This run uses the IHP SG13G2 PDK with a modified .lib file. The gates' delay, capacitance and power values were changed, so the results differ from those of the original IHP SG13G2. The other PDK files (.lef, .gds, wire RC) are unchanged.

File: config.mk
export PLATFORM = ihp-sg13g2
export DESIGN_NAME = tone_detector
export DESIGN_NICKNAME = d
export VERILOG_FILES = /design/src/rtl/tone_detector_pkg.sv /design/src/rtl/tone_channel.sv /design/src/rtl/tone_detector.sv
export SDC_FILE = /design/constraint.sdc
export NUM_CORES = 1
export LEC_CHECK = 0
export BUFFER_PORTS_ARGS = -buffer_cell sg13g2_buf_2
export CELL_PAD_IN_SITES_DETAIL_PLACEMENT = 1
export CELL_PAD_IN_SITES_GLOBAL_PLACEMENT = 1
export CORE_AREA = 18 18 208 211
export DETAILED_ROUTE_END_ITERATION = 8
export DIE_AREA = 0 0 226 229
export GPL_TIMING_DRIVEN = 0
export LIB_FILES = /design/modified/sg13g2_stdcell_typ_1p20V_25C.lib
export PLACE_DENSITY_LB_ADDON = 0.1
export SETUP_SLACK_MARGIN = 0.02
export SYNTH_ARGS = -nofsm -noshare
export SYNTH_HDL_FRONTEND = slang
export SYNTH_SLANG_ARGS = --single-unit
File: constraint.sdc
create_clock -name clk -period 3.15 [get_ports clk]
set_clock_uncertainty 0.2 [all_clocks]
set_input_delay 0 -clock clk [delete_from_list [all_inputs] [get_ports clk]]
set_output_delay 0 -clock clk [all_outputs]
set_load 0.05 [all_outputs]
File: src/rtl/tone_detector_pkg.sv
// Shared definitions for the tone detector and the drive FSM that consumes its
// junction command: direction codes, detector states and channel indices.
package tone_detector_pkg;

  localparam int NUM_CH      = 5;
  localparam int CNT_W       = 16;
  localparam int CH_STRAIGHT = 0;
  localparam int CH_LEFT     = 1;
  localparam int CH_RIGHT    = 2;
  localparam int CH_BACK     = 3;
  localparam int CH_BEACON   = 4;

  typedef enum logic [1:0] {
    DIR_STRAIGHT = 2'b00,
    DIR_LEFT     = 2'b01,
    DIR_RIGHT    = 2'b10,
    DIR_BACK     = 2'b11
  } dir_e;

  typedef enum logic [1:0] {
    ST_IDLE    = 2'b00,
    ST_CONFIRM = 2'b01,
    ST_LOCKED  = 2'b10
  } state_e;

  // Index of the set direction bit; only meaningful when exactly one is set.
  function automatic dir_e dir_of(input logic [3:0] dirs);
    dir_e d;
    d = DIR_STRAIGHT;
    for (int i = 0; i < 4; i++) begin
      if (dirs[i]) d = dir_e'(i[1:0]);
    end
    return d;
  endfunction

endpackage

File: src/rtl/tone_channel.sv
// One comparator channel: synchronizer, rising-edge detector, saturating
// per-window edge counter and the presence decision taken on the window tick.
module tone_channel
  import tone_detector_pkg::*;
#(
  parameter int MIN_EDGES = 40
) (
  input  logic clk,
  input  logic rst_n,
  input  logic bp,
  input  logic tick,
  output logic present
);

  localparam logic [CNT_W-1:0] CNT_MAX = '1;
  localparam logic [CNT_W-1:0] MIN_CNT = CNT_W'(MIN_EDGES);

  logic             sync_p0;
  logic             sync_p1;
  logic             prev_p2;
  logic             edge_det;
  logic [CNT_W-1:0] cnt;

  assign edge_det = sync_p1 & ~prev_p2;

  always_ff @(posedge clk or negedge rst_n) begin
    if (!rst_n) begin
      sync_p0 <= 1'b0;
      sync_p1 <= 1'b0;
      prev_p2 <= 1'b0;
      cnt     <= '0;
      present <= 1'b0;
    end else begin
      sync_p0 <= bp;
      sync_p1 <= sync_p0;
      prev_p2 <= sync_p1;
      // An edge on the tick cycle seeds the next window instead of closing this one.
      if (tick) begin
        cnt     <= edge_det ? CNT_W'(1) : '0;
        present <= (cnt >= MIN_CNT);
      end else if (edge_det && cnt != CNT_MAX) begin
        cnt <= cnt + CNT_W'(1);
      end
    end
  end

endmodule

File: src/rtl/tone_detector.sv
// Junction tone detector: five tone channels, a measurement window counter and a
// per-window confirm/lock/loss state machine producing tdEn/tdDir.
module tone_detector
  import tone_detector_pkg::*;
#(
  parameter int WINDOW_CYCLES   = 500_000,
  parameter int MIN_EDGES       = 40,
  parameter int CONFIRM_WINDOWS = 3,
  parameter int LOSS_WINDOWS    = 2
) (
  input  logic       clk,
  input  logic       rstN,
  input  logic       bp1,
  input  logic       bp2,
  input  logic       bp3,
  input  logic       bp4,
  input  logic       bp5,
  output logic       tdEn,
  output logic [1:0] tdDir,
  output logic [4:0] tdPresent
);

  localparam int              WIN_W     = (WINDOW_CYCLES > 2) ? $clog2(WINDOW_CYCLES) : 1;
  localparam logic [WIN_W-1:0] WIN_LAST = WIN_W'(WINDOW_CYCLES - 1);
  localparam logic [7:0]      CONFIRM_N = 8'(CONFIRM_WINDOWS);
  localparam logic [7:0]      LOSS_N    = 8'(LOSS_WINDOWS);

  logic [NUM_CH-1:0] bp_vec;
  logic [NUM_CH-1:0] present;
  logic [WIN_W-1:0]  win_cnt;
  logic              tick;
  logic              eval_p1;
  logic [3:0]        dir_hot;
  logic              valid;
  dir_e              cand_new;
  dir_e              cand;
  state_e            state;
  logic [7:0]        confirm_cnt;
  logic [7:0]        loss_cnt;

  assign bp_vec = {bp5, bp4, bp3, bp2, bp1};

  for (genvar n = 0; n < NUM_CH; n++) begin : g_ch
    tone_channel #(
      .MIN_EDGES(MIN_EDGES)
    ) u_ch (
      .clk    (clk),
      .rst_n  (rstN),
      .bp     (bp_vec[n]),
      .tick   (tick),
      .present(present[n])
    );
  end

  assign tdPresent = present;
  assign tick      = (win_cnt == WIN_LAST);

  // Stage p1: the FSM runs in the cycle after the presence flags refresh.
  always_ff @(posedge clk or negedge rstN) begin
    if (!rstN) begin
      win_cnt <= '0;
      eval_p1 <= 1'b0;
    end else begin
      eval_p1 <= tick;
      win_cnt <= tick ? '0 : win_cnt + WIN_W'(1);
    end
  end

  assign dir_hot  = present[CH_BACK:CH_STRAIGHT];
  assign valid    = present[CH_BEACON] && $onehot(dir_hot);
  assign cand_new = dir_of(dir_hot);

  always_ff @(posedge clk or negedge rstN) begin
    if (!rstN) begin
      state       <= ST_IDLE;
      cand        <= DIR_STRAIGHT;
      confirm_cnt <= '0;
      loss_cnt    <= '0;
      tdEn        <= 1'b0;
      tdDir       <= DIR_STRAIGHT;
    end else if (eval_p1) begin
      case (state)
        ST_IDLE: begin
          if (valid) begin
            cand        <= cand_new;
            confirm_cnt <= 8'd1;
            loss_cnt    <= '0;
            if (CONFIRM_N <= 8'd1) begin
              state <= ST_LOCKED;
              tdEn  <= 1'b1;
              tdDir <= cand_new;
            end else begin
              state <= ST_CONFIRM;
            end
          end
        end
        ST_CONFIRM: begin
          if (!valid) begin
            state       <= ST_IDLE;
            confirm_cnt <= '0;
          end else if (cand_new != cand) begin
            cand        <= cand_new;
            confirm_cnt <= 8'd1;
          end else if (confirm_cnt + 8'd1 >= CONFIRM_N) begin
            state       <= ST_LOCKED;
            confirm_cnt <= confirm_cnt + 8'd1;
            loss_cnt    <= '0;
            tdEn        <= 1'b1;
            tdDir       <= cand;
          end else begin
            confirm_cnt <= confirm_cnt + 8'd1;
          end
        end
        ST_LOCKED: begin
          // Direction is frozen here; only the beacon decides when to let go.
          if (present[CH_BEACON]) begin
            loss_cnt <= '0;
          end else if (loss_cnt + 8'd1 >= LOSS_N) begin
            state       <= ST_IDLE;
            loss_cnt    <= '0;
            confirm_cnt <= '0;
            tdEn        <= 1'b0;
          end else begin
            loss_cnt <= loss_cnt + 8'd1;
          end
        end
        default: state <= ST_IDLE;
      endcase
    end
  end

endmodule

File: ihp-sg13g2_excerpts/config.mk
# Excerpt of ihp-sg13g2/config.mk
# The design's config.mk overrides what is set with ?=.
export DONT_USE_CELLS += \
sg13g2_lgcp_1 \
sg13g2_sighold \
sg13g2_slgcp_1 \
sg13g2_dfrbp_2
export CORE_MARGIN ?= 17.5
export PLACE_DENSITY ?= 0.65
export MIN_ROUTING_LAYER    ?= Metal2
export MAX_ROUTING_LAYER    ?= Metal5
File: ihp-sg13g2_excerpts/tech.lef
# Excerpt of ihp-sg13g2/lef/sg13g2_tech.lef
LAYER Metal1
  TYPE ROUTING ;
  DIRECTION HORIZONTAL ;
  PITCH 0.42 ;
  WIDTH 0.16 ;
END Metal1
LAYER Metal2
  TYPE ROUTING ;
  DIRECTION VERTICAL ;
  PITCH 0.48 ;
  WIDTH 0.20 ;
END Metal2
LAYER Metal3
  TYPE ROUTING ;
  DIRECTION HORIZONTAL ;
  PITCH 0.42 ;
  WIDTH 0.20 ;
END Metal3
LAYER Metal4
  TYPE ROUTING ;
  DIRECTION VERTICAL ;
  PITCH 0.48 ;
  WIDTH 0.20 ;
END Metal4
LAYER Metal5
  TYPE ROUTING ;
  DIRECTION HORIZONTAL ;
  PITCH 0.42 ;
  WIDTH 0.20 ;
END Metal5
# Excerpt of ihp-sg13g2/lef/sg13g2_stdcell.lef
SITE CoreSite
  CLASS CORE ;
  SIZE 0.48 BY 3.78 ;
END CoreSite
File: ihp-sg13g2_excerpts/setRC.tcl
# Excerpt of ihp-sg13g2/setRC.tcl
# kohm/um and pF/um, for estimates until the routed wires are extracted.
set_layer_rc -layer Metal2 -resistance 2.53519E-03 -capacitance 1.69121E-04
set_layer_rc -layer Metal3 -resistance 1.54329E-03 -capacitance 1.82832E-04
set_layer_rc -layer Metal4 -resistance 6.31424E-04 -capacitance 1.66454E-04
set_layer_rc -layer Metal5 -resistance 6.84051E-04 -capacitance 8.57431E-05
set_wire_rc -signal -resistance 2.07259E-03 -capacitance 1.73072E-04
set_wire_rc -clock -resistance 2.48603E-03 -capacitance 1.44812E-04
File: ihp-sg13g2_excerpts/modified/cells.lib
/* modified .lib: these are not the original PDK's values */
/* An excerpt, not the whole library; the values are the modified ones that the flow read. Cells:
   for some kinds of gate, the type with the most instances after synthesis of the first run. Some
   cells of the worst setup path after layout of the first run are included. Delay tables are given
   for some arcs of that path, cut to the rows and columns near its slews and loads. Where several
   tables fit an arc's edges, the slowest sets its delay; tables that set no delay on this path are
   left out. The other tables are samples, cut to their first index points. Everything else is left
   out. */
/* /design/modified/sg13g2_stdcell_typ_1p20V_25C.lib (modified) */
library (sg13g2_stdcell_typ_1p20V_25C) {
  delay_model : table_lookup;
  capacitive_load_unit (1,pf);
  leakage_power_unit : "1pW";
  time_unit : "1ns";
  voltage_unit : "1V";
  input_threshold_pct_fall : 50;
  input_threshold_pct_rise : 50;
  nom_voltage : 1.2;
  output_threshold_pct_fall : 50;
  output_threshold_pct_rise : 50;
  slew_lower_threshold_pct_fall : 20;
  slew_lower_threshold_pct_rise : 20;
  slew_upper_threshold_pct_fall : 80;
  slew_upper_threshold_pct_rise : 80;
  power_lut_template (POWER_7x7ds1) {
    variable_1 : input_transition_time;
    variable_2 : total_output_net_capacitance;
  }
  lu_table_template (TIMING_DELAY_7x7ds1) {
    variable_1 : input_net_transition;
    variable_2 : total_output_net_capacitance;
  }
  power_lut_template (passive_POWER_7x1ds1) {
    variable_1 : input_transition_time;
  }
  cell (sg13g2_a21oi_1) {
    area : 9.072;
    cell_leakage_power : 105.319;
    pin (Y) {
      direction : "output";
      function : "!((A1*A2)+B1)";
      max_capacitance : 0.3;
      timing () {
        related_pin : "A1";
        timing_sense : negative_unate;
        timing_type : combinational;
        cell_rise (TIMING_DELAY_7x7ds1) {
          index_1 ("0.0186, 0.0966, 0.174");
          index_2 ("0.001, 0.0234, 0.039");
          values ( \
            "0.0281461, 0.107222, 0.161242", \
            "0.0435887, 0.126697, 0.180971", \
            "0.052042, 0.143071, 0.198036" \
          );
        }
      }
    }
    pin (A1) {
      direction : "input";
      capacitance : 0.00340573;
    }
    pin (A2) {
      direction : "input";
      capacitance : 0.00344592;
    }
    pin (B1) {
      direction : "input";
      capacitance : 0.00325247;
    }
  }
  cell (sg13g2_and2_1) {
    area : 9.072;
    cell_leakage_power : 188.526;
    pin (X) {
      direction : "output";
      function : "(A*B)";
      max_capacitance : 0.3;
    }
    pin (A) {
      direction : "input";
      capacitance : 0.00300022;
    }
    pin (B) {
      direction : "input";
      capacitance : 0.00299262;
    }
  }
  cell (sg13g2_and4_1) {
    area : 14.5152;
    pin (X) {
      direction : "output";
      function : "(A*B*C*D)";
      max_capacitance : 0.3;
      timing () {
        related_pin : "D";
        timing_sense : positive_unate;
        timing_type : combinational;
        cell_rise (TIMING_DELAY_7x7ds1) {
          index_1 ("0.0186, 0.0966");
          index_2 ("0.001, 0.0234");
          values ( \
            "0.124305, 0.198038", \
            "0.149181, 0.223255" \
          );
        }
      }
    }
    pin (A) {
      direction : "input";
      capacitance : 0.00279633;
    }
    pin (B) {
      direction : "input";
      capacitance : 0.00294503;
    }
    pin (C) {
      direction : "input";
      capacitance : 0.0029396;
    }
    pin (D) {
      direction : "input";
      capacitance : 0.002949;
    }
  }
  cell (sg13g2_buf_1) {
    area : 7.2576;
    cell_leakage_power : 138.999;
    pin (X) {
      direction : "output";
      function : "A";
      max_capacitance : 0.3;
      timing () {
        related_pin : "A";
        timing_sense : positive_unate;
        timing_type : combinational;
        cell_rise (TIMING_DELAY_7x7ds1) {
          index_1 ("0.0186, 0.0966, 0.174");
          index_2 ("0.0234, 0.039, 0.0648");
          values ( \
            "0.0657295, 0.0905679, 0.131567", \
            "0.08506, 0.109939, 0.150873", \
            "0.097344, 0.122176, 0.163179" \
          );
        }
      }
    }
    pin (A) {
      direction : "input";
      capacitance : 0.00305558;
    }
  }
  cell (sg13g2_dfrbpq_1) {
    area : 48.9888;
    cell_leakage_power : 684.091;
    pin (Q) {
      direction : "output";
      function : "IQ";
      max_capacitance : 0.3;
      timing () {
        related_pin : "CLK";
        timing_sense : non_unate;
        timing_type : rising_edge;
        cell_rise (TIMING_DELAY_7x7ds1) {
          index_1 ("0.0186, 0.0966, 0.174");
          index_2 ("0.001, 0.0234");
          values ( \
            "0.0828454, 0.117425", \
            "0.102758, 0.137642", \
            "0.116363, 0.151182" \
          );
        }
      }
    }
    pin (CLK) {
      direction : "input";
      capacitance : 0.00274198;
      internal_power () {
        rise_power (passive_POWER_7x1ds1) {
          index_1 ("0.0186, 0.0966");
          values ( \
            "0.0109363, 0.0105539" \
          );
        }
      }
    }
    pin (D) {
      direction : "input";
      capacitance : 0.00140542;
    }
    pin (RESET_B) {
      direction : "input";
      capacitance : 0.00503579;
    }
    ff (IQ,IQN) {
      clear : "RESET_B'";
      clocked_on : "CLK";
      next_state : "D";
    }
  }
  cell (sg13g2_dlygate4sd3_1) {
    area : 16.3296;
    pin (X) {
      direction : "output";
      function : "A";
      max_capacitance : 0.3;
      timing () {
        related_pin : "A";
        timing_sense : positive_unate;
        timing_type : combinational;
        cell_fall (TIMING_DELAY_7x7ds1) {
          index_1 ("0.0186, 0.0966");
          index_2 ("0.001, 0.0234, 0.039");
          values ( \
            "0.20459, 0.24912, 0.27162", \
            "0.229183, 0.273699, 0.295904" \
          );
        }
      }
    }
    pin (A) {
      direction : "input";
      capacitance : 0.00202736;
    }
  }
  cell (sg13g2_inv_1) {
    area : 5.4432;
    cell_leakage_power : 84.4243;
    pin (Y) {
      direction : "output";
      function : "!(A)";
      max_capacitance : 0.3;
      timing () {
        related_pin : "A";
        timing_sense : negative_unate;
        timing_type : combinational;
        cell_rise (TIMING_DELAY_7x7ds1) {
          index_1 ("0.0186, 0.0966");
          index_2 ("0.001, 0.0234, 0.039");
          values ( \
            "0.020976, 0.0865948, 0.1307", \
            "0.0406301, 0.129927, 0.175789" \
          );
        }
      }
    }
    pin (A) {
      direction : "input";
      capacitance : 0.0029248;
    }
  }
  cell (sg13g2_mux2_1) {
    area : 18.144;
    cell_leakage_power : 189.681;
    pin (X) {
      direction : "output";
      function : "(!S*A0)+(S*A1)";
      max_capacitance : 0.3;
      timing () {
        related_pin : "A0";
        timing_sense : positive_unate;
        timing_type : combinational;
        cell_rise (TIMING_DELAY_7x7ds1) {
          index_1 ("0.0186, 0.0966, 0.174");
          index_2 ("0.001, 0.0234, 0.039");
          values ( \
            "0.0629876, 0.119291, 0.154682", \
            "0.0913016, 0.14787, 0.183338", \
            "0.110569, 0.16785, 0.203431" \
          );
        }
      }
    }
    pin (A0) {
      direction : "input";
      capacitance : 0.00266933;
    }
    pin (A1) {
      direction : "input";
      capacitance : 0.00276923;
    }
    pin (S) {
      direction : "input";
      capacitance : 0.0048483;
    }
  }
  cell (sg13g2_nand2_1) {
    area : 7.2576;
    cell_leakage_power : 82.8705;
    pin (Y) {
      direction : "output";
      function : "!(A*B)";
      max_capacitance : 0.3;
      timing () {
        related_pin : "B";
        timing_sense : negative_unate;
        timing_type : combinational;
        cell_fall (TIMING_DELAY_7x7ds1) {
          index_1 ("0.0186, 0.0966");
          index_2 ("0.0234, 0.039");
          values ( \
            "0.126893, 0.18994", \
            "0.163409, 0.227233" \
          );
        }
      }
    }
    pin (A) {
      direction : "input";
      capacitance : 0.00291479;
    }
    pin (B) {
      direction : "input";
      capacitance : 0.0030079;
    }
  }
  cell (sg13g2_nor2_1) {
    area : 7.2576;
    cell_leakage_power : 72.1434;
    pin (Y) {
      direction : "output";
      function : "!(A+B)";
      max_capacitance : 0.3;
      internal_power () {
        related_pin : "B";
        rise_power (POWER_7x7ds1) {
          index_1 ("0.0186, 0.0966");
          index_2 ("0.001, 0.0234");
          values ( \
            "0.00266232, 0.00316028", \
            "0.00256289, 0.00285839" \
          );
        }
      }
    }
    pin (A) {
      direction : "input";
      capacitance : 0.00425695;
    }
    pin (B) {
      direction : "input";
      capacitance : 0.00408668;
    }
  }
  cell (sg13g2_nor4_1) {
    area : 10.8864;
    pin (Y) {
      direction : "output";
      function : "!(A+B+C+D)";
      max_capacitance : 0.3;
      timing () {
        related_pin : "B";
        timing_sense : negative_unate;
        timing_type : combinational;
        cell_rise (TIMING_DELAY_7x7ds1) {
          index_1 ("0.0966, 0.174");
          index_2 ("0.001, 0.0234");
          values ( \
            "0.114269, 0.33945", \
            "0.128348, 0.357093" \
          );
        }
      }
    }
    pin (A) {
      direction : "input";
      capacitance : 0.00418145;
    }
    pin (B) {
      direction : "input";
      capacitance : 0.0042042;
    }
    pin (C) {
      direction : "input";
      capacitance : 0.00416126;
    }
    pin (D) {
      direction : "input";
      capacitance : 0.00396563;
    }
  }
  cell (sg13g2_o21ai_1) {
    area : 9.072;
    cell_leakage_power : 94.98;
    pin (Y) {
      direction : "output";
      function : "!((A1+A2)*B1)";
      max_capacitance : 0.3;
      timing () {
        related_pin : "B1";
        timing_sense : negative_unate;
        timing_type : combinational;
        when : "(!A1 * A2)";
        cell_fall (TIMING_DELAY_7x7ds1) {
          index_1 ("0.0186, 0.0966");
          index_2 ("0.001, 0.0234");
          values ( \
            "0.0183195, 0.0752526", \
            "0.0307912, 0.098943" \
          );
        }
      }
    }
    pin (A1) {
      direction : "input";
      capacitance : 0.00428187;
    }
    pin (A2) {
      direction : "input";
      capacitance : 0.00424256;
    }
    pin (B1) {
      direction : "input";
      capacitance : 0.00407623;
    }
  }
  cell (sg13g2_or2_1) {
    area : 9.072;
    cell_leakage_power : 97.6607;
    pin (X) {
      direction : "output";
      function : "(A+B)";
      max_capacitance : 0.3;
      timing () {
        related_pin : "A";
        timing_sense : positive_unate;
        timing_type : combinational;
        cell_rise (TIMING_DELAY_7x7ds1) {
          index_1 ("0.0186, 0.0966, 0.174");
          index_2 ("0.001, 0.0234");
          values ( \
            "0.0535484, 0.116224", \
            "0.0888539, 0.152027", \
            "0.111622, 0.175621" \
          );
        }
      }
    }
    pin (A) {
      direction : "input";
      capacitance : 0.00320937;
    }
    pin (B) {
      direction : "input";
      capacitance : 0.00298626;
    }
  }
  cell (sg13g2_xnor2_1) {
    area : 14.5152;
    cell_leakage_power : 253.197;
    pin (Y) {
      direction : "output";
      function : "!(A^B)";
      max_capacitance : 0.3;
      timing () {
        related_pin : "A";
        timing_sense : non_unate;
        timing_type : combinational;
        cell_rise (TIMING_DELAY_7x7ds1) {
          index_1 ("0.0186, 0.0966, 0.174");
          index_2 ("0.001, 0.0234, 0.039");
          values ( \
            "0.0538521, 0.184551, 0.273584", \
            "0.0811184, 0.216397, 0.30579", \
            "0.0980567, 0.243903, 0.334069" \
          );
        }
      }
      internal_power () {
        related_pin : "B";
        rise_power (POWER_7x7ds1) {
          index_1 ("0.0186, 0.0966, 0.174");
          index_2 ("0.001, 0.0234, 0.039");
          values ( \
            "0.0058069, 0.00578277, 0.00565102", \
            "0.00556075, 0.00567584, 0.00564787", \
            "0.00556483, 0.00568601, 0.00564587" \
          );
        }
      }
    }
    pin (A) {
      direction : "input";
      capacitance : 0.00708346;
    }
    pin (B) {
      direction : "input";
      capacitance : 0.00641127;
    }
  }
}
The following results are with the modified .lib, not the original.
# Word-level counts from Yosys, hierarchy flattened
# Cells that the tools add are included.
[word_totals] register_bits=143 latchBits=0 mem_bits_rw=0 rom_bits=0 input_bits=7 output_inout_bits=8 wordCells=151 mem_count=0
[classes] n_addsub=11 n_mul=0 div_mod_pow=0 n_lt_le_gt_ge=7 n_eq_ne=19 shift=0 n_mux=49 bitwise_logic=11 n_reduce_logical=21
[ops] operator="16-bit 2-to-1 mux" n=10
[ops] operator="8-bit 2-to-1 mux" n=11
[ops] operator="16-bit by 1-bit adder with 16-bit output (second input constant)" n=5
[ops] operator="16-bit by 6-bit greater-or-equal comparator with 1-bit output (second input constant)" n=5
[ops] operator="16-bit != test (second input constant)" n=5
[ops] operator="8-bit case mux with 3 select lines" n=2
[ops] operator="2-bit 2-to-1 mux" n=11
[ops] operator="19-bit by 1-bit adder with 19-bit output (second input constant)" n=1
[ops] operator="19-bit == test (second input constant)" n=1
[ops] operator="19-bit 2-to-1 mux" n=1
[ops] operator="8-bit by 1-bit adder with 8-bit output (second input constant)" n=2
[ops] operator="8-bit by 2-bit greater-or-equal comparator with 1-bit output (second input constant)" n=2
[ops] operator="5-bit AND reduction" n=3
[ops] operator="2-bit != test (second input constant)" n=7
[ops] operator="2-bit nonzero test" n=7
[ops] operator="6-bit AND reduction" n=2
[ops] operator="1-bit 2-to-1 mux" n=11
[ops] operator="7-bit AND reduction" n=1
[ops] operator="1-bit logical AND" n=6
[ops] operator="3-bit != test (second input constant)" n=2
[ops] operator="1-bit NOT" n=6
[ops] operator="2-bit case mux with 3 select lines" n=1
[ops] operator="1-bit bitwise AND" n=5
[ops] operator="1-bit by 1-bit adder with 2-bit output" n=2
[ops] operator="other kinds (9)" n=9

# Logic depth before layout (Yosys ltp)
# Gate-level depths: netlist of the first run.
[depth] ltp_word=7 ltp_mapped=8 ltp_nobuf=5

# Cells and area by module
# From an unflattened synthesis of the first run, not the netlist that was laid out.
[hier_totals] hier_cells=753 area_unflattened_um2=12766.0
[by_module_without_submodules] module="tone_channel" instances=5 cells_per_inst=113 area_each_um2=1892.4 seq_area_each_um2=979.8
[by_module_without_submodules] module="tone_detector" instances=1 cells_per_inst=188 area_each_um2=3303.9 seq_area_each_um2=1763.6

# Worst setup path after synthesis of the first run
# Ideal clock, no wire load.
[synth_timing] path_type="reg-to-reg" startpoint="register g_ch[2].u_ch.cnt[5]" endpoint="register g_ch[2].u_ch.cnt[14]" arrival_ns=0.878 required_ns=2.888 setup_slack_ns=2.011 stages_incl_launch_ff=8 period_less_slack_ns=1.139 cell_sequence="dfrbpq_1 > buf_1 > and4_1 > and4_1 > buf_1 > and4_1 > mux2_1 > and2_1"
[synth_between] elab_chain_len=3
[synth_lines] element="from (decl)" line_no="tone_channel.sv:22" text="logic [CNT_W-1:0] cnt;"
[synth_lines] element="from (signal assigned)" line_no="tone_channel.sv:39" text="cnt <= edge_det ? CNT_W'(1) : '0;"
[synth_lines] element="from (signal assigned)" line_no="tone_channel.sv:42" text="cnt <= cnt + CNT_W'(1);"
[synth_lines] element="16-bit by 1-bit adder with 16-bit output or 16-bit != test (tied branches)" line_no="tone_channel.sv:42, tone_channel.sv:41"
[synth_lines] element="16-bit 2-to-1 mux or 1-bit logical AND (tied branches)" line_no="tone_channel.sv:41" text="end else if (edge_det && cnt != CNT_MAX) begin"
[synth_lines] element="16-bit 2-to-1 mux or 2-bit nonzero test (tied branches)"
# Parallel ways exist; a longest one is shown, timed or not. The select of a mux whose other input is x is not followed.
# A chain may end at the register's enable or synchronous reset.

# Final worst setup path of the first run
[layout_timing] startpoint="register win_cnt[0]" endpoint="register win_cnt[16]"
[layout_between] elab_chain_len=2
[layout_lines] element="from (decl)" line_no="tone_detector.sv:30" text="logic [WIN_W-1:0] win_cnt;"
[layout_lines] element="from (signal assigned)" line_no="tone_detector.sv:65" text="win_cnt <= tick ? '0 : win_cnt + WIN_W'(1);"
[layout_lines] element="19-bit by 1-bit adder with 19-bit output or 19-bit == test (tied branches)" line_no="tone_detector.sv:65, tone_detector.sv:56"
[layout_lines] element="19-bit 2-to-1 mux *" line_no="tone_detector.sv:65"
# Mark *: on every way between the ends. The rest lies on a longest branch, timed or not.

# Use of the excerpt's cells after synthesis of the first run
[synth_cells_by_type] cell_type="dfrbpq_1" n=136 total_area_um2=6662.5
[synth_cells_by_type] cell_type="nor2_1" n=74 total_area_um2=537.1
[synth_cells_by_type] cell_type="buf_1" n=42 total_area_um2=304.8
[synth_cells_by_type] cell_type="a21oi_1" n=40 total_area_um2=362.9
[synth_cells_by_type] cell_type="nand2_1" n=39 total_area_um2=283.0
[synth_cells_by_type] cell_type="o21ai_1" n=36 total_area_um2=326.6
[synth_cells_by_type] cell_type="xnor2_1" n=34 total_area_um2=493.5
[synth_cells_by_type] cell_type="inv_1" n=34 total_area_um2=185.1
[synth_cells_by_type] cell_type="nor4_1" n=30 total_area_um2=326.6
[synth_cells_by_type] cell_type="and2_1" n=23 total_area_um2=208.7
[synth_cells_by_type] cell_type="and4_1" n=22 total_area_um2=319.3
[synth_cells_by_type] cell_type="mux2_1" n=14 total_area_um2=254.0
[synth_cells_by_type] cell_type="or2_1" n=7 total_area_um2=63.5
[synth_cells_by_type] cell_type="types not in the excerpt (19)" n=190 total_area_um2=2097.3
[synth_cells_by_type] cell_type="all cells" n=721 total_area_um2=12424.9

# Worst setup path after layout of the first run, arc by arc
# With extracted wires. A load is pins plus wire; the timer also models wire resistance, so a delay can differ from the table's value at that load.
[layout_path_start] path_type="reg-to-reg" launch_clock_arrival_ns=0.2238
[layout_arcs] cell_type="dfrbpq_1" arc="CLK -> Q" edges="rise -> rise" wire_delay_in_ns=0.0000 input_transition_ns=0.0134 load_pF=0.0228 cell_delay_ns=0.1149
[layout_arcs] cell_type="and4_1" arc="D -> X" edges="rise -> rise" wire_delay_in_ns=0.0003 input_transition_ns=0.0525 load_pF=0.0151 cell_delay_ns=0.1815
[layout_arcs] cell_type="nand2_1" arc="B -> Y" edges="rise -> fall" wire_delay_in_ns=0.0002 input_transition_ns=0.0746 load_pF=0.0259 cell_delay_ns=0.1630
[layout_arcs] cell_type="nor4_1" arc="B -> Y" edges="fall -> rise" wire_delay_in_ns=0.0003 input_transition_ns=0.1532 load_pF=0.0034 cell_delay_ns=0.1487
[layout_arcs] cell_type="buf_1" arc="A -> X" edges="rise -> rise" wire_delay_in_ns=0.0000 input_transition_ns=0.1072 load_pF=0.0317 cell_delay_ns=0.0992
[layout_arcs] cell_type="buf_1" arc="A -> X" edges="rise -> rise" wire_delay_in_ns=0.0007 input_transition_ns=0.0768 load_pF=0.0634 cell_delay_ns=0.1430
[layout_arcs] cell_type="nand3b_1" arc="A_N -> Y" edges="rise -> rise" wire_delay_in_ns=0.0003 input_transition_ns=0.1495 load_pF=0.0059 cell_delay_ns=0.1160
[layout_arcs] cell_type="o21ai_1" arc="B1 -> Y" edges="rise -> fall" wire_delay_in_ns=0.0001 input_transition_ns=0.0459 load_pF=0.0026 cell_delay_ns=0.0271
[layout_arcs] cell_type="dlygate4sd3_1" arc="A -> X" edges="fall -> fall" wire_delay_in_ns=0.0000 input_transition_ns=0.0217 load_pF=0.0021 cell_delay_ns=0.2078
[layout_capture] arrival_ns=1.4270 required_ns=3.1124 setup_slack_ns=1.6855

The following results are with the modified .lib, not the original.
==> results.md, run 1 <==
* Endpoints failing setup at 0
* Endpoint class of the critical path: register
* Worst Max-Slew Pin Slew at 0.365 ns
* Uppermost layer routed: Metal4
* ANT cells at 0
* Die Area at 51800 um^2
* Synth Register Bits at 136
* Worst min-delay path class: reg2reg
* Pwr/cell area at 326 nW/um^2
* Remaining antenna violation count after routing at 0
* Hold_buf cts at 63
* Sink Count at 136
* Post-DP HPWL at 17900 um
* RSZ-0062 raised after global routing: no
* Cell area after synthesis at 12400 um^2
* Tcrit/Tclk final at 46.5%
* CTS Buffer Depth at 3
* Startpoint class of the critical path: register
* Crit path time final at 1.46 ns
* Post-synthesis cell type count at 32
* Mapped Cells at 721
* Initial drt markers at 300
* Largest net degree at the start of global routing at 17
* PnR worst setup slack at 1.69 ns
* DR WL Metal3 at 11200 um
* Worst hold margin at -0.00128 ns
* Synth warn at 1
* Setup CP Type: reg2reg
* Post-CTS setup buffers at 0
* Maxcap violations at 0
* Vias in the first global route at 6239
* Dpl cell area at 12900 um^2
* Outcome: finished with violations
* H-tree depth at 5
* Clock transition at path regs at 0.01 ns
* CTS tree: built
* Avg WL per Cell at 28.5 um
* Leak at 1.38 uW
* IR drop worst, VDD at 4120 uV
* Die X at 226 um
* Hold_sp: g_ch[2].u_ch.cnt[8]$_DFFE_PN0P_
* Finished Cell Area at 15400 um^2
* Insertion delay to the later sink of the worst-skew pair at 0.23 ns
* Max_slew headroom at 85.5%
* Routed via count at 5817
* Reg2reg start: win_cnt[0]$_DFF_PN0_
* Resized cells post-CTS at 0
* CTS Buf Count at 49
* Pre-CTS WS at 1.65 ns
* Final hold viol count at 3
* Total congestion overflow at 0
* Gr usage total at 6.87%
* Register area share after synthesis at 53.6%
* Area grow syn2layout at 24.2%
* CTS root buffer: buf_8
* WP data required at 3.11 ns
* Peak Freq at 0.683 GHz
* Share of layout cells above drive strength 1 at 8.03%
* Tap cells at 0
* Die H at 229 um
* CP startpoint: win_cnt[0]$_DFF_PN0_
* WP data arrival at 1.43 ns
* Core Area at 35800 um^2
* Most frequent cells in the layout: 136 x dfrbpq_1, 84 x buf_1, 74 x nor2_1, 63 x dlygate4sd3_1, 42 x inv_1
* Setup TNS at 0 ns
* Slew Limit Fails at 0
* Initial Util at 34.7%
* Max-fanout violation count at 1
* First-pass GRT wire length at 41600 um
* Vias per inst at 6.48
* Initial antenna violation count at 0
* # rows at 50
* Gpl congestion at 0.444
* Metal4 wire length at 617 um
* Worst-path fanout max at 8
* Syn Nets at 728
* Commonest non-fill, non-tap cell in the layout: dfrbpq_1
* I/O pin count at 15
* Port bufs at 14
* DR pass1 iterations at 4
* Final nets at 898
* Failing checks: hold timing, fanout limit
* Drt drc at 0
* Fillcell total at 2414
* Syn Area/Cell at 17.2 um^2
* WL Metal2 at 13700 um
* Drt total wl at 25500 um
-- cells by family (layout without fill, tap and decap cells) --
kind of cell / after synthesis / after routing / share of synthesized area, %
muxes: 14 / 14 / 2.04
and+or+nand+nor: 352 / 352 / 27.3
AOI/OAI and AO/OA: 94 / 94 / 7.45
DFF: 136 / 136 / 53.6
xor gates and xnor gates: 47 / 47 / 5.49
buffers and inverters: 78 / 254 / 4.09
-- final timing paths --
path | slack (ns) | endpoint | depth (start not counted)
min | -0.001 | g_ch[2].u_ch.cnt[8]$_DFFE_PN0P_ | 2
min in group asynchronous | 0.01 | g_ch[4].u_ch.present$_DFFE_PN0P_ | 3
max in group asynchronous | 2.12 | win_cnt[12]$_DFF_PN0_ | 7
min reg2reg | -0.001 | g_ch[2].u_ch.cnt[8]$_DFFE_PN0P_ | 2
max | 1.69 | win_cnt[16]$_DFF_PN0_ | 8
max reg2reg | 1.69 | win_cnt[16]$_DFF_PN0_ | 8
-- final cells by class --
cell class / count / area, um^2 / area share (%)
inverter: 34 / 185 / 1.20
timing repair buffer: 119 / 1460 / 9.46
multi-input combinational: 507 / 5250 / 34.0
buffer: 44 / 323 / 2.09
sequential: 136 / 6660 / 43.2
clock inverter: 8 / 43.5 / 0.282
clock buffer: 49 / 1500 / 9.75
-- layer usage --
metal / vias to the layer above / global-route usage (%)
Metal3: 57 / 10.5
Metal4: 0 / 0.0516
Metal1: 3022 / -
Metal2: 2738 / 17.8
Metal5: - / 0
-- report_power, final --
part / switching (uW) / internal, uW / total [uW]
logic: 170 / 168 / 338
registers: 122 / 2540 / 2660
clock network: 730 / 1300 / 2030
total: 1020 / 4010 / 5030
-- per-stage QoR --
step	util [%]	total power, uW	instances
5_1_grt	43.1	5200	897
3_3_place_gp	35.0	2920	735
3_5_place_dp	35.9	2950	777
6_report	43.1	5030	897
2_1_floorplan	-	2830	721
4_1_cts	43.1	5060	897
-- Yosys cell counts --
cell type	instances	area share (%)
a21o_1	6	0.61
a21oi_1	40	2.9
a21oi_2	1	0.12
a221oi_1	7	0.82
a22oi_1	4	0.35
and2_1	23	1.7
and3_1	10	1.0
and3_2	1	0.10
and4_1	22	2.6
and4_2	1	0.13
buf_1	42	2.5
buf_2	2	0.15
dfrbpq_1	136	54
inv_1	34	1.5
mux2_1	14	2.0
nand2_1	39	2.3
nand2b_1	11	0.80
nand3_1	33	2.4
nand3b_1	9	0.92
nand4_1	38	3.3
nor2_1	74	4.3
nor2b_1	16	1.2
nor3_1	27	2.0
nor3_2	1	0.13
nor4_1	30	2.6
nor4_2	3	0.53
o21ai_1	36	2.6
or2_1	7	0.51
or3_1	1	0.10
or4_1	6	0.70
xnor2_1	34	4.0
xor2_1	13	1.5
-- registers in the layout, indices dropped and copies added (netlist names), 2 cells and up --
name,flops
g_ch.u_ch.prev_p2,5
g_ch.u_ch.cnt,80
confirm_cnt,8
g_ch.u_ch.sync_p0,5
tdDir,2
state,2
g_ch.u_ch.present,5
win_cnt,19
g_ch.u_ch.sync_p1,5
cand,2
-- worst max-delay path: stages, from the launching register on --
cell	delay (ns)
dfrbpq_1	0.11
and4_1	0.18
nand2_1	0.16
nor4_1	0.15
buf_1	0.10
buf_1	0.14
nand3b_1	0.12
o21ai_1	0.03
dlygate4sd3_1	0.21
No activity file was read; power rests on OpenSTA's default activity.
==> run 2, diff against run 1 <==
Clock period 3.15 ns to 1.2 ns, I/O delays scaled along.
The following results are with the modified .lib, not the original.
==> results.md, run 2 (synthesized netlist as in run 1, its figures left out) <==
* Outcome: finished with violations
* Failing checks: hold timing, fanout limit
* # rows at 50 (unchanged)
* Finished Cell Area at 16100 um^2 (+4.6%)
* Remaining antenna violation count after routing at 0 (unchanged)
* Internal Power at 10500 uW (+160%)
* Reg2reg start: win_cnt[17]$_DFF_PN0_
* Endpoints failing setup at 0 (unchanged)
* Tcrit/Tclk final at 94.9% (+48 points)
* Largest registers: g_ch.u_ch.cnt: 80 flops, win_cnt: 19 flops, confirm_cnt: 8 flops
* Setup CP Type: reg2reg
* Max_slew headroom at 91.5% (+6.1 points)
* CTS root buffer: buf_8
* Max reg flops at 80 (unchanged)
* Startpoint class of the critical path: register
* Gr usage total at 6.96% (+0.090 points)
* Vias in the first global route at 6328 (+1.4%)
* Hold path cells at 2 (unchanged)
* Slew Limit Fails at 0 (unchanged)
* WL Metal2 at 14600 um (+6.8%)
* Post-DP HPWL at 17900 um (unchanged)
* Sink Count at 136 (unchanged)
* WP data arrival at 1.10 ns (-0.33 ns)
* First-pass GRT wire length at 42100 um (+1.3%)
* Dpl cell area at 12900 um^2 (unchanged)
* Hold Path End: g_ch[2].u_ch.cnt[12]$_DFFE_PN0P_
* Final nets at 942 (+4.9%)
* CP Buf/Inv Count at 4 (+1)
* DR WL Metal3 at 11400 um (+1.4%)
* Drt total wl at 26300 um (+3.1%)
* Drt drc at 0 (unchanged)
* Clock group share of total power at 40.3% (about the same)
* Total congestion overflow at 0 (unchanged)
* Worst min-delay path class: reg2reg
* Port bufs at 14 (unchanged)
* Reg2Reg Depth at 9 (+1)
* Slowest cell on crit path: or4_1
* Reg-to-reg endpoint: g_ch[2].u_ch.cnt[0]$_DFFE_PN0P_
* Max-fanout violation count at 1 (unchanged)
* Worst hold margin at -0.00244 ns (-0.00115 ns)
* Pwr/cell area at 821 nW/um^2 (+150%)
* Initial antenna violation count at 0 (unchanged)
* H-tree depth at 5 (unchanged)
* Core Area at 35800 um^2 (unchanged)
* Worst-path fanout max at 8 (unchanged)
* Die X at 226 um (unchanged)
* Commonest non-fill, non-tap cell in the layout: dfrbpq_1
* Leak at 1.34 uW (-2.4%)
* Crit path time final at 1.14 ns (-0.326 ns)
* I/O pin count at 15 (unchanged)
* Worst path max stage delay at 0.20 ns (about the same)
* CTS tree: built
* Endpoint class of the critical path: register
* Tap cells at 0 (unchanged)
* CTS Buffer Depth at 3 (unchanged)
* Most frequent cells in the layout: 131 x dfrbpq_1, 91 x buf_1, 70 x nor2_1, 61 x dlygate4sd3_1, 44 x buf_8
* Largest Register: g_ch.u_ch.cnt
* Gpl congestion at 0.444 (unchanged)
* Share of total power in combinational logic at 6.9% (+0.2 points)
* Vias per inst at 6.38 (-1.6%)
* Routed via count at 6003 (+3.2%)
* Area grow syn2layout at 29.9%
* Initial drt markers at 282 (-6.0%)
* Initial Util at 34.7% (unchanged)
* Hold_sp: g_ch[2].u_ch.cnt[12]$_DFFE_PN0P_
* Family with the most delay on the worst path: simple AND/OR/NAND/NOR gates
* Maxcap violations at 0 (unchanged)
* ANT cells at 0 (unchanged)
* Die Area at 51800 um^2 (unchanged)
* Insertion delay to the later sink of the worst-skew pair at 0.23 ns (about the same)
* CTS Buf Count at 49 (unchanged)
* Die H at 229 um (unchanged)
* Sequential Power Share at 52.8% (about the same)
* Worst Max-Slew Pin Slew at 0.213 ns (-0.152 ns)
* Critical path, cell by cell: nand3_1 > or4_1 > buf_4 > or4_1 > buf_4 > buf_8 > buf_16 > a21oi_2 > nor2_2
* Clock transition at path regs at 0.01 ns (about the same)
* Avg WL per Cell at 28.0 um (-1.7%)
* IR drop worst, VDD at 9990 uV (+140%)
* Largest net degree at the start of global routing at 17 (unchanged)
* WP data required at 1.16 ns (-1.95 ns)
* Peak Freq at 0.878 GHz (+29%)
* Metal4 wire length at 315 um (-49%)
* RSZ-0062 raised after global routing: yes
* R2R Setup Slk at 0.06 ns (-1.62 ns)
* DR pass1 iterations at 4 (unchanged)
* Switching Fraction at 20.4% (+0.085 points)
* P_sw at 2700 uW (+160%)
* Share of layout cells above drive strength 1 at 13.8% (+5.8 points)
* Final hold viol count at 3 (unchanged)
[run 2: cell count changes in the layout (fill, tap and decap cells not counted), sizes merged]
cell         change
dlygate4sd3      -2
buf             +46
[run 2: through the flow]
stage / total power (uW) / setup TNS (ns) / utilization [%] / instances / setup WS (ns)
floorplan: 7440 / 0 / - / 721 / 0.0609
finish: 13300 / 0 / 45.0 / 941 / 0.0611
CTS: 13300 / 0 / 43.7 / 913 / 0.0205
global placement: 7670 / -14.54 / 35.0 / 735 / -0.177
global route: 13700 / 0 / 45.0 / 941 / 0.00538
detailed placement: 7740 / -13.05 / 35.9 / 777 / -0.298
[run 2: worst register-to-register path, stage by stage, from the launching register on]
cell and delay (ns):
dfrbpq_1 0.10, nand3_1 0.12, or4_1 0.20, buf_4 0.05
or4_1 0.18, buf_4 0.07, buf_8 0.05, buf_16 0.04
a21oi_2 0.04, nor2_2 0.03
[run 2: routing by layer]
layer	vias to the layer above	GRT usage, %	part of all wire (%)
Metal1	3110	-	-
Metal4	0	0.0516	1.2
Metal5	-	0	0
Metal2	2830	18.2	56
Metal3	63	10.5	43
[run 2: repair_timing]
item	CTS	global route
setup endpoints to repair	86	76
hold buffers	61	0
hold endpoints to repair	100	0
setup buffers	19	28
resized for setup	37	42
pin swaps	12	21
[run 2: worst max path at each step]
stage                                         start                          endpoint  slack, ns  cells past startpoint
floorplan           g_ch[2].u_ch.cnt[5]$_DFFE_PN0P_  g_ch[2].u_ch.cnt[14]$_DFFE_PN0P_       0.06                      7
global placement              win_cnt[15]$_DFF_PN0_   g_ch[0].u_ch.cnt[7]$_DFFE_PN0P_      -0.18                      6
detailed placement             win_cnt[0]$_DFF_PN0_             win_cnt[18]$_DFF_PN0_      -0.30                      8
CTS                            win_cnt[1]$_DFF_PN0_             win_cnt[18]$_DFF_PN0_       0.02                      9
global route                  win_cnt[15]$_DFF_PN0_             win_cnt[17]$_DFF_PN0_      0.005                      9
finish                        win_cnt[17]$_DFF_PN0_   g_ch[2].u_ch.cnt[0]$_DFFE_PN0P_       0.06                      9
[run 2: area by class of cell]
class	instances	area [um^2]
Fill cell	2393	19700
Clock buffer	49	1500
Timing Repair Buffer	164	2000
Sequential cell	136	6670
Buffer	43	399
Multi-Input combinational cell	507	5340
Inverter	34	185
Clock inverter	8	43.5
[run 2: power groups by stage]
| stage | clock network, uW | registers [uW] | logic [uW] |
|---|---|---|---|
| 2_1_floorplan | 0 | 6940 | 504 |
| 3_3_place_gp | 0 | 7010 | 658 |
| 3_5_place_dp | 0 | 7020 | 716 |
| 4_1_cts | 5390 | 6990 | 894 |
| 5_1_grt | 5630 | 7050 | 1020 |
| 6_report | 5340 | 7000 | 913 |
==> run 3, diff against run 2 <==
Settings changed: CAP_MARGIN from default to 20, CELL_PAD_IN_SITES_DETAIL_PLACEMENT 1 to 2, CELL_PAD_IN_SITES_GLOBAL_PLACEMENT 1 to 2.
The following results are with the modified .lib, not the original.
==> results.md, run 3 (synthesized netlist as in run 1, its figures left out) <==
* Outcome: finished with violations
* Failing checks: hold timing, fanout limit
* Die X at 226 um (unchanged)
* Remaining antenna violation count after routing at 0 (unchanged)
* Total power at 13300 uW (+0.66%)
* Startpoint class of the critical path: register
* RSZ-0062 raised after global routing: yes
* Vias in the first global route at 6490 (+2.6%)
* Metal2 usage at 21.0% (+2.8 points)
* Slew Limit Fails at 0 (unchanged)
* Max reg flops at 80 (unchanged)
* Clock transition at path regs at 0.01 ns (about the same)
* Slowest cell on crit path: or4_1
* First-pass GRT wire length at 45500 um (+8.1%)
* Initial Util at 34.7% (unchanged)
* Peak Freq at 0.845 GHz (-3.7%)
* DR pass1 iterations at 4 (unchanged)
* Largest net degree at the start of global routing at 17 (unchanged)
* CTS tree: built
* Maxcap violations at 0 (unchanged)
* Worst-path fanout max at 5 (-3)
* Initial drt markers at 310 (+9.9%)
* WP data required at 1.15 ns (about the same)
* Share of layout cells above drive strength 1 at 15.3% (+1.5 points)
* Worst Max-Slew Pin Slew at 0.219 ns (+0.00635 ns)
* WP data arrival at 1.14 ns (+0.04 ns)
* CTS root buffer: buf_8
* Die Area at 51800 um^2 (unchanged)
* Crit path time final at 1.18 ns (+0.0443 ns)
* Family with the most delay on the worst path: simple AND/OR/NAND/NOR gates
* H-tree depth at 5 (unchanged)
* Final nets at 947 (+0.53%)
* Vias per inst at 6.40 (+0.37%)
* ANT cells at 0 (unchanged)
* Drt drc at 0 (unchanged)
* Drt total wl at 28800 um (+9.4%)
* IR drop worst, VDD at 12600 uV (+27%)
* Tcrit/Tclk final at 98.6% (+3.7 points)
* Critical path, cell by cell: nand3_1 > or4_1 > buf_4 > or4_1 > buf_4 > buf_8 > buf_1 > and4_1 > nor2_1
* Largest registers: g_ch.u_ch.cnt: 80 flops, win_cnt: 19 flops, confirm_cnt: 8 flops
* CTS Buf Count at 49 (unchanged)
* Worst path max stage delay at 0.21 ns (about the same)
* # rows at 50 (unchanged)
* Worst hold margin at -0.00358 ns (-0.00114 ns)
* Most frequent cells in the layout: 130 x dfrbpq_1, 91 x buf_1, 71 x nor2_1, 60 x dlygate4sd3_1, 42 x inv_1
* CTS Buffer Depth at 3 (unchanged)
* GRT Max-Usage Layer: Metal2
* Commonest non-fill, non-tap cell in the layout: dfrbpq_1
* Worst min-delay path class: reg2reg
* Pwr/cell area at 814 nW/um^2 (-0.89%)
* Core Area at 35800 um^2 (unchanged)
* Die H at 229 um (unchanged)
* Max_slew headroom at 91.3% (-0.25 points)
* Gpl congestion at 0.443 (about the same)
* Area grow syn2layout at 31.9%
* Insertion delay to the later sink of the worst-skew pair at 0.22 ns (about the same)
* Endpoint class of the critical path: register
* Leak at 1.40 uW (+3.9%)
* Sink Count at 136 (unchanged)
* Final hold viol count at 3 (unchanged)
* Initial antenna violation count at 0 (unchanged)
* Port bufs at 14 (unchanged)
* Routed via count at 6057 (+0.90%)
* Fin util at 45.7% (+0.70 points)
* Post-DP HPWL at 19000 um (+6.3%)
* Endpoints failing setup at 0 (unchanged)
* Setup CP Type: reg2reg
* Metal4 global-route usage at 0% (-0.052 points)
* Fillcell total at 2262 (-5.5%)
* Metal3 usage at 10.3% (-0.18 points)
* I/O pin count at 15 (unchanged)
* Gr usage total at 7.51% (+0.55 points)
* Total congestion overflow at 0 (unchanged)
* Max-fanout violation count at 1 (unchanged)
* CP Buf/Inv Count at 4 (unchanged)
* Avg WL per Cell at 30.4 um (+8.8%)
* Largest Register: g_ch.u_ch.cnt
* Tap cells at 0 (unchanged)
run 3: area by class of cell:
cell class                      count  area [um^2]  share of cell area (%)
Multi-Input combinational cell    507         5390                    32.9
Clock buffer                       49         1500                    9.18
Sequential cell                   136         6670                    40.7
Buffer                             43          454                    2.77
Inverter                           34          185                    1.13
Timing Repair Buffer              169         2140                    13.1
Clock inverter                      8         43.5                   0.266
run 3: worst paths after layout:
path	start	endpoint	slack [ns]	cells past startpoint
max	win_cnt[15]$_DFF_PN0_	g_ch[4].u_ch.cnt[0]$_DFFE_PN0P_	0.02	9
min reg2reg	win_cnt[16]$_DFF_PN0_	win_cnt[16]$_DFF_PN0_	-0.004	2
max in group asynchronous	rstN	g_ch[3].u_ch.cnt[10]$_DFFE_PN0P_	0.18	7
min in group asynchronous	rstN	win_cnt[6]$_DFF_PN0_	0.19	4
min	win_cnt[16]$_DFF_PN0_	win_cnt[16]$_DFF_PN0_	-0.004	2
max reg2reg	win_cnt[15]$_DFF_PN0_	g_ch[4].u_ch.cnt[0]$_DFFE_PN0P_	0.02	9
run 3: per-layer routing:
| metal | wire [um] | up-vias |
|---|---|---|
| Metal4 | 247 | 0 |
| Metal1 | - | 3111 |
| Metal2 | 17200 | 2892 |
| Metal5 | 0 | - |
| Metal3 | 11300 | 54 |
run 3: power by group:
| part | total [uW] | switching (uW) | internal, uW |
|---|---|---|---|
| Sequential | 7030 | 356 | 6670 |
| Combinational | 962 | 474 | 488 |
| Clock | 5350 | 1930 | 3410 |
| Total | 13300 | 2760 | 10600 |
run 3: worst reg2reg max path, delay by kind of cell, from the launching register on:
| family | cells | stage delay (ns) |
|---|---|---|
| DFF | 1 | 0.10 |
| buffers and inverters | 4 | 0.19 |
| and+or+nand+nor | 5 | 0.62 |
run 3: timing repair:
action	4_1_cts	5_1_grt
resized for setup	43	53
setup endpoints to repair	88	71
gates cloned	0	0
hold buffers	60	0
pin swaps	16	21
endpoints found under the hold margin	81	0
setup buffers	23	30
run 3: through the flow:
stage / area, um^2 / hold slack (ns) / setup TNS, ns / instances / setup slack, ns
after CTS: 15700 / 0.000655 / 0 / 916 / 0.0236
after global placement: 12600 / -0.151 / -14.89 / 735 / -0.159
after floorplan: 12400 / -0.183 / 0 / 721 / 0.0609
final: 16400 / -0.00358 / 0 / 946 / 0.0168
after detailed placement: 12900 / -0.150 / -14.33 / 777 / -0.305
after global routing: 16400 / 0.00933 / -0.297 / 946 / -0.0364
